$ cat src/rtl/operand_pkg.sv
// Shared types and constants for the five-operand arithmetic front end.
package operand_pkg;

    localparam int unsigned OP_W  = 16;
    localparam int unsigned OP_N  = 5;
    localparam int unsigned IDX_W = $clog2(OP_N);

    typedef logic [OP_W-1:0] op_t;
    typedef op_t [OP_N-1:0] op_set_t;

    typedef enum logic {
        COLLECT = 1'b0,
        RESYNC  = 1'b1
    } framer_state_e;

endpackage

$ cat src/rtl/operand_out_slot.sv
// Registered valid/ready holding stage for one operand set.
module operand_out_slot
    import operand_pkg::*;
(
    input  logic    clk,
    input  logic    rst,
    input  logic    load,
    input  op_set_t set_in,
    input  logic    m_ready,
    output logic    m_valid,
    output op_set_t set_out
);

    logic    valid_q, valid_d;
    op_set_t set_q, set_d;

    // A load in the same cycle as a drain wins, so back-to-back sets leave no bubble.
    always_comb begin
        valid_d = valid_q;
        set_d   = set_q;
        if (valid_q && m_ready) begin
            valid_d = 1'b0;
        end
        if (load) begin
            valid_d = 1'b1;
            set_d   = set_in;
        end
    end

    always_ff @(posedge clk or posedge rst) begin
        if (rst) begin
            valid_q <= 1'b0;
            set_q   <= '0;
        end else begin
            valid_q <= valid_d;
            set_q   <= set_d;
        end
    end

    assign m_valid = valid_q;
    assign set_out = set_q;

endmodule

$ cat src/rtl/operand_framer.sv
// Frames a serial word stream into five-operand sets; drops and resyncs on malformed frames.
// Optional OPERAND_FRAMER_FRAME_CNT_EN adds frame_cnt / err_cnt statistics outputs.
module operand_framer
    import operand_pkg::*;
(
    input  logic            clk,
    input  logic            rst,
    input  logic            s_valid,
    output logic            s_ready,
    input  logic [OP_W-1:0] s_data,
    input  logic            s_last,
    output logic            m_valid,
    input  logic            m_ready,
    output logic [OP_W-1:0] m_in1,
    output logic [OP_W-1:0] m_in2,
    output logic [OP_W-1:0] m_in3,
    output logic [OP_W-1:0] m_in4,
    output logic [OP_W-1:0] m_in5,
    output logic            frame_err
`ifdef OPERAND_FRAMER_FRAME_CNT_EN
    ,
    output logic [15:0]     frame_cnt,
    output logic [7:0]      err_cnt
`endif
);

    framer_state_e    state_q, state_d;
    logic [IDX_W-1:0] idx_q, idx_d;
    op_set_t          collect_q, collect_d;
    logic             frame_err_q, frame_err_d;
    logic             load_c;
    logic             s_ready_c;
    logic             last_slot_c;
    logic             slot_valid;
    op_set_t          slot_set;

    assign last_slot_c = (idx_q == IDX_W'(OP_N - 1));
    // Only the closing word stalls, and only while the previous set is still waiting.
    assign s_ready_c   = !(state_q == COLLECT && last_slot_c && slot_valid && !m_ready);
    assign s_ready     = s_ready_c;

    // Framing FSM: collect words, validate s_last position, resync after long frames.
    always_comb begin
        state_d     = state_q;
        idx_d       = idx_q;
        collect_d   = collect_q;
        frame_err_d = 1'b0;
        load_c      = 1'b0;
        if (s_valid && s_ready_c) begin
            case (state_q)
                COLLECT: begin
                    collect_d[idx_q] = s_data;
                    if (last_slot_c) begin
                        idx_d = '0;
                        if (s_last) begin
                            load_c = 1'b1;
                        end else begin
                            frame_err_d = 1'b1;
                            state_d     = RESYNC;
                        end
                    end else if (s_last) begin
                        idx_d       = '0;
                        frame_err_d = 1'b1;
                    end else begin
                        idx_d = idx_q + IDX_W'(1);
                    end
                end
                RESYNC: begin
                    if (s_last) begin
                        state_d = COLLECT;
                        idx_d   = '0;
                    end
                end
                default: state_d = COLLECT;
            endcase
        end
    end

    always_ff @(posedge clk or posedge rst) begin
        if (rst) begin
            state_q     <= COLLECT;
            idx_q       <= '0;
            collect_q   <= '0;
            frame_err_q <= 1'b0;
        end else begin
            state_q     <= state_d;
            idx_q       <= idx_d;
            collect_q   <= collect_d;
            frame_err_q <= frame_err_d;
        end
    end

    // collect_d already holds the closing word in its slot when load_c fires.
    operand_out_slot u_out_slot (
        .clk     (clk),
        .rst     (rst),
        .load    (load_c),
        .set_in  (collect_d),
        .m_ready (m_ready),
        .m_valid (slot_valid),
        .set_out (slot_set)
    );

    assign m_valid   = slot_valid;
    assign m_in1     = slot_set[0];
    assign m_in2     = slot_set[1];
    assign m_in3     = slot_set[2];
    assign m_in4     = slot_set[3];
    assign m_in5     = slot_set[4];
    assign frame_err = frame_err_q;

`ifdef OPERAND_FRAMER_FRAME_CNT_EN
    logic [15:0] frame_cnt_q, frame_cnt_d;
    logic [7:0]  err_cnt_q, err_cnt_d;

    // Frame count wraps; error count saturates.
    always_comb begin
        frame_cnt_d = frame_cnt_q;
        err_cnt_d   = err_cnt_q;
        if (slot_valid && m_ready) begin
            frame_cnt_d = frame_cnt_q + 16'(1);
        end
        if (frame_err_d && err_cnt_q != 8'hFF) begin
            err_cnt_d = err_cnt_q + 8'(1);
        end
    end

    always_ff @(posedge clk or posedge rst) begin
        if (rst) begin
            frame_cnt_q <= '0;
            err_cnt_q   <= '0;
        end else begin
            frame_cnt_q <= frame_cnt_d;
            err_cnt_q   <= err_cnt_d;
        end
    end

    assign frame_cnt = frame_cnt_q;
    assign err_cnt   = err_cnt_q;
`endif

endmodule

$ cat config.mk
export PLATFORM = asap7
export DESIGN_NAME = operand_framer
export DESIGN_NICKNAME = d
export VERILOG_FILES = /design/src/rtl/operand_pkg.sv /design/src/rtl/operand_out_slot.sv /design/src/rtl/operand_framer.sv
export SDC_FILE = /design/constraint.sdc
export NUM_CORES = 1
export LEC_CHECK = 0
export BUFFER_PORTS_ARGS = -buffer_cell BUFx2_ASAP7_75t_R
export CAP_MARGIN = 20
export CORE_UTILIZATION = 55
export CORNER = TC
export DETAILED_ROUTE_END_ITERATION = 8
export PLACE_DENSITY_LB_ADDON = 0.08
export SYNTH_ARGS = -nofsm -noshare
export SYNTH_HDL_FRONTEND = slang
export SYNTH_SLANG_ARGS = --single-unit
$ cat constraint.sdc
# times in ps, capacitances in fF
create_clock -name clk -period 880 [get_ports clk]
set_input_delay 88 -clock clk [delete_from_list [all_inputs] [get_ports clk]]
set_output_delay 88 -clock clk [all_outputs]
set_load 1 [all_outputs]
Word-level counts from Yosys, hierarchy flattened. Index checks and enable logic that the tools add are counted.

Equality and inequality tests: 2. Div/mod/pow operators: 0. $lt $le $gt $ge: 2. Reduce and logical (&&, ||, !) cells: 10. Mux-type cells: 21. Add/subtract/negate cells: 1. Shift operators: 0. Bitwise operators: 1. $mul: 0.

Operators with widths (count): $mux 80 (2); $bwmux 80 (1); $demux 16 s3 (1); $mux 16 (1); $mux 1 (11); $mux 3 (3); $logic_and 1x1->1 (6); $pmux 3 s2 (1); $lt 3x4->1 const B (1); $add 3x1->3 const B (1); $eq 3x3->1 const B (1); $ge 3x1->1 const B (1); $logic_not 1->1 (2); $ne 2x2->1 const B (1); $pmux 1 s2 (1); $reduce_and 2->1 (1); $reduce_bool 2->1 (1); $not 1->1 (1).

Memory bits (writable): 0. Bits of input ports: 21. ROM bits: 0. Memories: 0. Bits in latches: 0. Register bits: 166. Output and inout bits: 83.

Longest topological paths before layout. Gate-level depths: netlist of run 1.

Depth after elaboration: 8. Mapped depth: 8.

Cells and area by module. Synthesis of run 1 repeated with hierarchy kept, for this count alone.

Cells, all modules: 659. Area total of the unflattened synthesis: 104.334 µm².

Modules (own cells, without submodules): operand_framer (cells an instance 316, area an instance 52.925 µm², times used 1, sequential area each 32.222 µm²); operand_out_slot (cells an instance 343, area an instance 51.409 µm², times used 1, sequential area each 30.705 µm²).

Least setup slack after synthesis of run 1. Ideal clock, no wire load.

Path kind: input -> register. From: input s_last. To: register u_out_slot.set_q, in the netlist u_out_slot.set_out[64]. Data required time: 861.2 ps. Arrival time: 262.7 ps. Path buffers: 4. Slack: 598.5 ps. Cell stages on the path: 8. Path through: BUFx3 -> INVx1 -> OR5x1 -> BUFx3 -> BUFx12f -> BUFx12f -> NAND2x1 -> OA21x2.

Word-level cells in the longest chain between the ends: 4.

RTL lines: start: declaration (line operand_framer.sv:11) `input logic s_last,`; $mux 1 (line operand_framer.sv:55) `if (s_last) begin`; $mux 1 (line operand_framer.sv:53) `if (last_slot_c) begin`; $mux 1 (line operand_framer.sv:50) `case (state_q)`; $mux 1 (line operand_framer.sv:49) `if (s_valid && s_ready_c) begin`; end signal: assignment (line operand_out_slot.sv:36) `set_q <= set_d;`; end: declaration (line operand_out_slot.sv:15) `op_set_t set_q, set_d;`.

Every way passes these cells. A chain may end at the register's enable or synchronous reset.

Final worst setup path of run 1.
From: register idx_q[0]. To: output s_ready.

Word-level cells in the longest chain between the ends: 5.

RTL lines: start: declaration (line operand_framer.sv:28) `logic [IDX_W-1:0] idx_q, idx_d;`; start signal: assignment (line operand_framer.sv:87) `idx_q <= idx_d;`; $eq 3x3->1 (line operand_framer.sv:37) `assign last_slot_c = (idx_q == IDX_W'(OP_N - 1));`; $logic_and 1x1->1 (3 in series) (line operand_framer.sv:39) `assign s_ready_c = !(state_q == COLLECT && last_slot_c && slot_valid && !m_ready);`; $logic_not 1->1 (line operand_framer.sv:39); end: declaration (line operand_framer.sv:9) `output logic s_ready,`.

Every way passes these cells.

==> impl_metrics.yaml, run 1 <==
cts:
  cts_buffer_depth: 2
  cts_resized: 0
  postCtsSetupBuffers: 0
  clock_latency_ps: 83
  cts_tree: "done"
  numCtsBuffers: 17
  cts-root-buf: "BUFx4"
  clk_pin_slew_ps: 15
  cts_htree_levels: 4
  cts.sinks: 150
  hold_buffers: 0
drt:
  drt-total-wl_um: 1700
  wl_m3_um: 862
  drt-m2-wl_um: 635
  drt_iter0_drc: 163
  routed.top_layer: "M5"
  drcViolationCount: 0
  first_pass_iters: 3
  routed-via-count: 5894
  wire_per_inst_um: 1.81
  ant_nets: 0
  routed_via_density: 6.27
  wl_m4_um: 149
critical_path:
  start_kind: "register"
  critPathRequiredTime_ps: 792
  cp.arrival_ps: 279
  worst_setup_path_end_kind: "output pin"
  r2r_start: "idx_q[0]"
  worst_r2r_endpoint: "u_out_slot.set_out[36]"
  crit_path_max_fanout: 7
  worstSetupPathType: "register to output pin"
  r2r_slack_ps: 532
  reg2regPathDepth: 5
power_and_ir_drop:
  internal-power_uw: 614
  p_clk_share_pct: 22.6
  switching_share_pct: 29.2
  pwr-share-comb_pct: 32.1
  power_switching_uw: 254
  pwr_density_cell_nw_per_um2: 7680
  power.leakage_uw: 0.0781
  seq_power_share_pct: 45.3
  ir_worst_vdd_v: 0.00217
die:
  core-area_sq_um: 169
  floorplan.rows: 48
  initial_utilization_pct: 55.6
  die_h_um: 15.1
  dieArea_sq_um: 227
  die_w_um: 15.1
  ioPinCount: 104
sta:
  slew_viol_final: 0
  min_period_ps: 367
  worstMarginPinSlew_ps: 231
  skew_ps: 5.04
  fmax_mhz: 2730
  fin_crit_sh_pct: 41.7
  relSlewSlack_pct: 27.8
  tns_ps: 0
  rsz0062_at_grt: "false"
  setup_viol: 0
  hold_viol_final: 0
logic_synthesis:
  post_synth.cell_area_avg_sq_um: 0.158
  yosysMostFrequentCell: "DFFASRHQNx1"
  synth_top_area_share_pct: 60.6
  synth.cells.most_frequent: "150 x DFFASRHQNx1, 89 x INVx1, 82 x NAND2x1"
  synth_area_sq_um: 93.9
  synth_seq_area_share_pct: 60.6
  syn_inst: 593
  synth_seq_cells: 150
  synthArstFlopShare_pct: 100
  yosys_warnings: 1
  synthDistinctLibCells: 27
  synthTopCellsByArea: "DFFASRHQNx1 61%, OA21x2 8.8%, NAND2x1 7.6%"
  synthFlopType: "DFFASRHQNx1"
  yosys.area.top_type: "DFFASRHQNx1"
run_status:
  status: "completed"
finish:
  final_layout_size_suffix_gt1_share_pct: 27.1
  multi_input_area_sq_um: 29.6
  seq_area_sq_um: 56.9
  fillCellCount: 890
  areaGrowthSynthToFinish_pct: 20.4
  nNetsFinal: 853
  diodes: 0
  fin_util_pct: 67.0
place:
  hpwlAfterDp_um: 1110
  gp_congestion: 0.555
  port_buffers: 103
hold_path:
  hold_path_class: "input port to register"
  hold_start: "m_ready"
  worstHoldEndpoint: "u_out_slot.m_valid"
  hold_depth: 2
global_route:
  grt_max_degree: 118
  grt_overflow: 0
  grt_pass1_vias: 5656
  grt_first_pass_wirelength_um: 2770
  grt_usage_pct: 9.41
flow_run:
  cap_violations: 0
==> final cells by class <==
cell class,count,share of cell area (%)
tie,150,5.80
sequential,150,50.3
inverter,89,3.48
clock buffer,27,4.57
clock inverter,4,0.284
timing repair buffer,106,6.93
multi-input combinational,318,26.2
tap,96,2.48
==> sequential cells by signal (all words and copies together) (netlist names) <==
signal              flops
collect_q              64
frame_err               1
idx_q                   3
state_q                 1
u_out_slot.m_valid      1
u_out_slot.set_out     80
==> worst max-delay path, stage by stage (launching register included) <==
cell	delay, ps
DFFASRHQNx1	87
NAND2x2	18
OR5x1	61
BUFx2	28
==> power by group through the flow <==
| stage | Sequential [uW] | Clock [uW] | Combinational [uW] |
|---|---|---|---|
| floorplan | 391 | 0 | 213 |
| global placement | 397 | 0 | 274 |
| detailed placement | 397 | 0 | 279 |
| CTS | 393 | 198 | 280 |
| global route | 398 | 204 | 295 |
| finish | 393 | 196 | 278 |
==> logic make-up after synthesis <==
group | share of synthesized area (%)
other cells | 0.0466
simple gates | 15.5
buf+inv | 7.86
xor+xnor | 0.171
flops | 60.6
compound gates | 15.8
==> through the flow <==
stage          power, uW  hold WS (ps)  setup slack, ps  cells  instance area, sq um
3_5_place_dp         676          65.2              521    909                   108
5_1_grt              896          13.0              506    940                   113
4_1_cts              871          14.9              512    940                   113
2_1_floorplan        605          62.1              385    742                   100
3_3_place_gp         671          64.8              530    909                   108
6_report             868          17.4              513    940                   113
==> layer usage <==
metal,track usage (%),up-vias
M7,0,-
M6,0,0
M5,2.88,0
M4,2.85,70
M3,19.0,339
M2,21.6,3316
M1,-,2169
==> worst max path at each step <==
stage / start / endpoint / slack, ps / cells past startpoint
2_1_floorplan: rst / collect_q[0] / 385 / 1
3_3_place_gp: s_valid / u_out_slot.set_out[36] / 530 / 6
3_5_place_dp: s_valid / u_out_slot.set_out[36] / 521 / 6
4_1_cts: state_q / s_ready / 512 / 3
5_1_grt: state_q / s_ready / 506 / 3
6_report: idx_q[0] / s_ready / 513 / 3
==> placed cells by master, fill, tap and decap left out <==
cell,synthesis,layout
BUFx8,0,4
BUFx2,5,104
DFFASRHQNx1,150,150
OR5x1,2,2
OA21x2,81,81
OR4x1,1,1
AOI22x1,1,1
OR2x2,1,1
XNOR2x2,1,1
AND3x2,4,4
INVx3,0,2
OA211x2,1,1
NAND2x1,82,82
TIEHIx1,1,150
AO21x1,66,66
BUFx10,0,21
NOR2x1,66,66
INVx1,89,88
BUFx6f,2,1
AO221x1,1,1
BUFx4,0,1
AND2x2,2,2
NAND2x2,1,1
OR3x1,2,2
INVx4,0,3
BUFx3,25,2
OAI21x1,1,1
OAI22x1,2,2
AND3x1,2,2
AND4x1,1,1
Power figures use the tool's default switching activity.
==> run 2, diff against run 1 <==
--- a/config.mk
+++ b/config.mk
@@ -7,7 +7,7 @@
 export LEC_CHECK = 0
 export BUFFER_PORTS_ARGS = -buffer_cell BUFx2_ASAP7_75t_R
 export CAP_MARGIN = 20
-export CORE_UTILIZATION = 55
+export CORE_UTILIZATION = 52
 export CORNER = TC
 export DETAILED_ROUTE_END_ITERATION = 8
 export PLACE_DENSITY_LB_ADDON = 0.08
==> constraint.sdc (replaced) <==
# times in ps, capacitances in fF
create_clock -name clk -period 310 [get_ports clk]
set_input_delay 31 -clock clk [delete_from_list [all_inputs] [get_ports clk]]
set_output_delay 31 -clock clk [all_outputs]
set_load 1 [all_outputs]
==> impl_metrics.yaml, run 2 (synthesized netlist as in run 1, its figures left out) <==
critical_path:
  start_kind: "register"
  cp_slowest_cell: "DFFASRHQNx1"
  worst_setup_path_end_kind: "register"
  crit_path_max_fanout: 42
  critPathRequiredTime_ps: 373
  crit_path_max_incr_delay_ps: 72
  worstSetupPathType: "register to register"
  path_cells: "NOR2x1 > OR5x1 > BUFx6f > BUFx10 > NAND2x1 > OA21x2"
  r2r_start: "u_out_slot.m_valid"
  cp.arrival_ps: 369
  startpoint: "u_out_slot.m_valid"
sta:
  setup_viol: 0
  hold_viol_final: 0
  worstMarginPinSlew_ps: 164
  skew_ps: 5.10
  fmax_mhz: 3280
  rsz0062_at_grt: "false"
  tns_ps: 0
  fin_crit_sh_pct: 98.4
  relSlewSlack_pct: 48.8
  slew_viol_final: 0
  min_period_ps: 305
flow_run:
  cap_violations: 0
finish:
  final_layout_size_suffix_gt1_share_pct: 32.2
  final_cell_mix: "150 x DFFASRHQNx1, 150 x TIEHIx1, 146 x BUFx2"
  diodes: 0
  largest_reg_flops: 80
  multi_input_area_sq_um: 29.6
  fin_util_pct: 66.6
  nNetsFinal: 913
  areaGrowthSynthToFinish_pct: 25.8
  seq_area_sq_um: 56.9
  fillCellCount: 967
cts:
  numCtsBuffers: 17
  cts_htree_levels: 4
  cts.sinks: 150
  clock_latency_ps: 83
  cts_tree: "done"
  cts-root-buf: "BUFx4"
  clk_pin_slew_ps: 16
  cts_buffer_depth: 2
die:
  die_h_um: 15.4
  core-area_sq_um: 177
  floorplan.rows: 49
  ioPinCount: 104
  initial_utilization_pct: 53.0
  dieArea_sq_um: 238
  die_w_um: 15.4
drt:
  drcViolationCount: 0
  routed.top_layer: "M5"
  wl_m3_um: 865
  drt-m2-wl_um: 664
  routed_via_density: 6.16
  wire_per_inst_um: 1.72
  drt_iter0_drc: 166
  ant_nets: 0
  wl_m4_um: 143
  first_pass_iters: 4
  routed-via-count: 6180
  drt-total-wl_um: 1730
place:
  port_buffers: 103
  hpwlAfterDp_um: 1180
  gp_congestion: 0.561
global_route:
  grt_overflow: 0
  grt_first_pass_wirelength_um: 2870
  grt_max_degree: 56
  grt_pass1_vias: 5843
  grt_usage_pct: 9.16
power_and_ir_drop:
  pwr_density_cell_nw_per_um2: 20800
  power.leakage_uw: 0.0852
  ir_worst_vdd_v: 0.00623
run_status:
  status: "completed"
hold_path:
  hold_path_class: "input port to async pin"
## run 2: cell count changes in the layout (fill, tap and decap cells not counted), sizes merged
cell  before  now
INV       93   98
BUF      133  189
## run 2: worst paths after layout
check,end,slack [ps],cells after the start
setup / recovery,u_out_slot.set_out[54],5,6
hold / removal,u_out_slot.set_out[40],0.4,4
setup reg to reg,u_out_slot.set_out[54],5,6
hold reg to reg,u_out_slot.set_out[9],70,2
max in group asynchronous,idx_q[0],187,5
min in group clk,u_out_slot.m_valid,9,5
## run 2: worst max-delay path: cells and delay by family, from the launching register on
family / cells / cell delay (ps)
compound gates: 1 / 25
buf+inv: 2 / 64
flops: 1 / 72
simple gates: 3 / 99
## run 2: power breakdown
part           leakage, uW  switching [uW]  total (uW)  internal, uW
sequential          0.0282             157        1110           956
combinational       0.0497             353         817           464
clock              0.00735             223         524           301
total               0.0852             733        2450          1720
## run 2: per-layer routing
metal | vias to the layer above | GRT usage (%)
M5 | 0 | 2.66
M6 | 0 | 0
M4 | 68 | 2.98
M3 | 340 | 17.8
M7 | - | 0
M2 | 3482 | 21.8
M1 | 2290 | -
## run 2: timing repair
| item | CTS | global route |
|---|---|---|
| endpoints found under the hold margin | 137 | 1 |
| setup endpoints to repair | 0 | 1 |
| gates resized for setup | 0 | 2 |
| hold buffers | 42 | 1 |
| setup buffers | 0 | 2 |
## run 2: area by class of cell
| class | instances | area share, % |
|---|---|---|
| flip-flops and latches | 150 | 48.2 |
| multi-input cells | 318 | 25.0 |
| repair buffers | 166 | 11.1 |
| tie cells | 150 | 5.56 |
| clock buffers | 23 | 3.70 |
| inverters | 89 | 3.35 |
| well taps | 98 | 2.42 |
| clock inverters | 9 | 0.667 |
## run 2: stage by stage
step | worst slack [ps] | std cells | hold WS [ps] | total power (uW) | cell area (sq um)
2_1_floorplan | 51.5 | 742 | 27.8 | 1710 | 100
6_report | 4.88 | 1003 | 0.399 | 2450 | 118
3_3_place_gp | 36.4 | 926 | 48.3 | 1920 | 110
3_5_place_dp | 28.6 | 926 | 49.3 | 1930 | 110
4_1_cts | 3.29 | 1000 | 0.342 | 2470 | 118
5_1_grt | 2.79 | 1003 | 2.36 | 2540 | 118
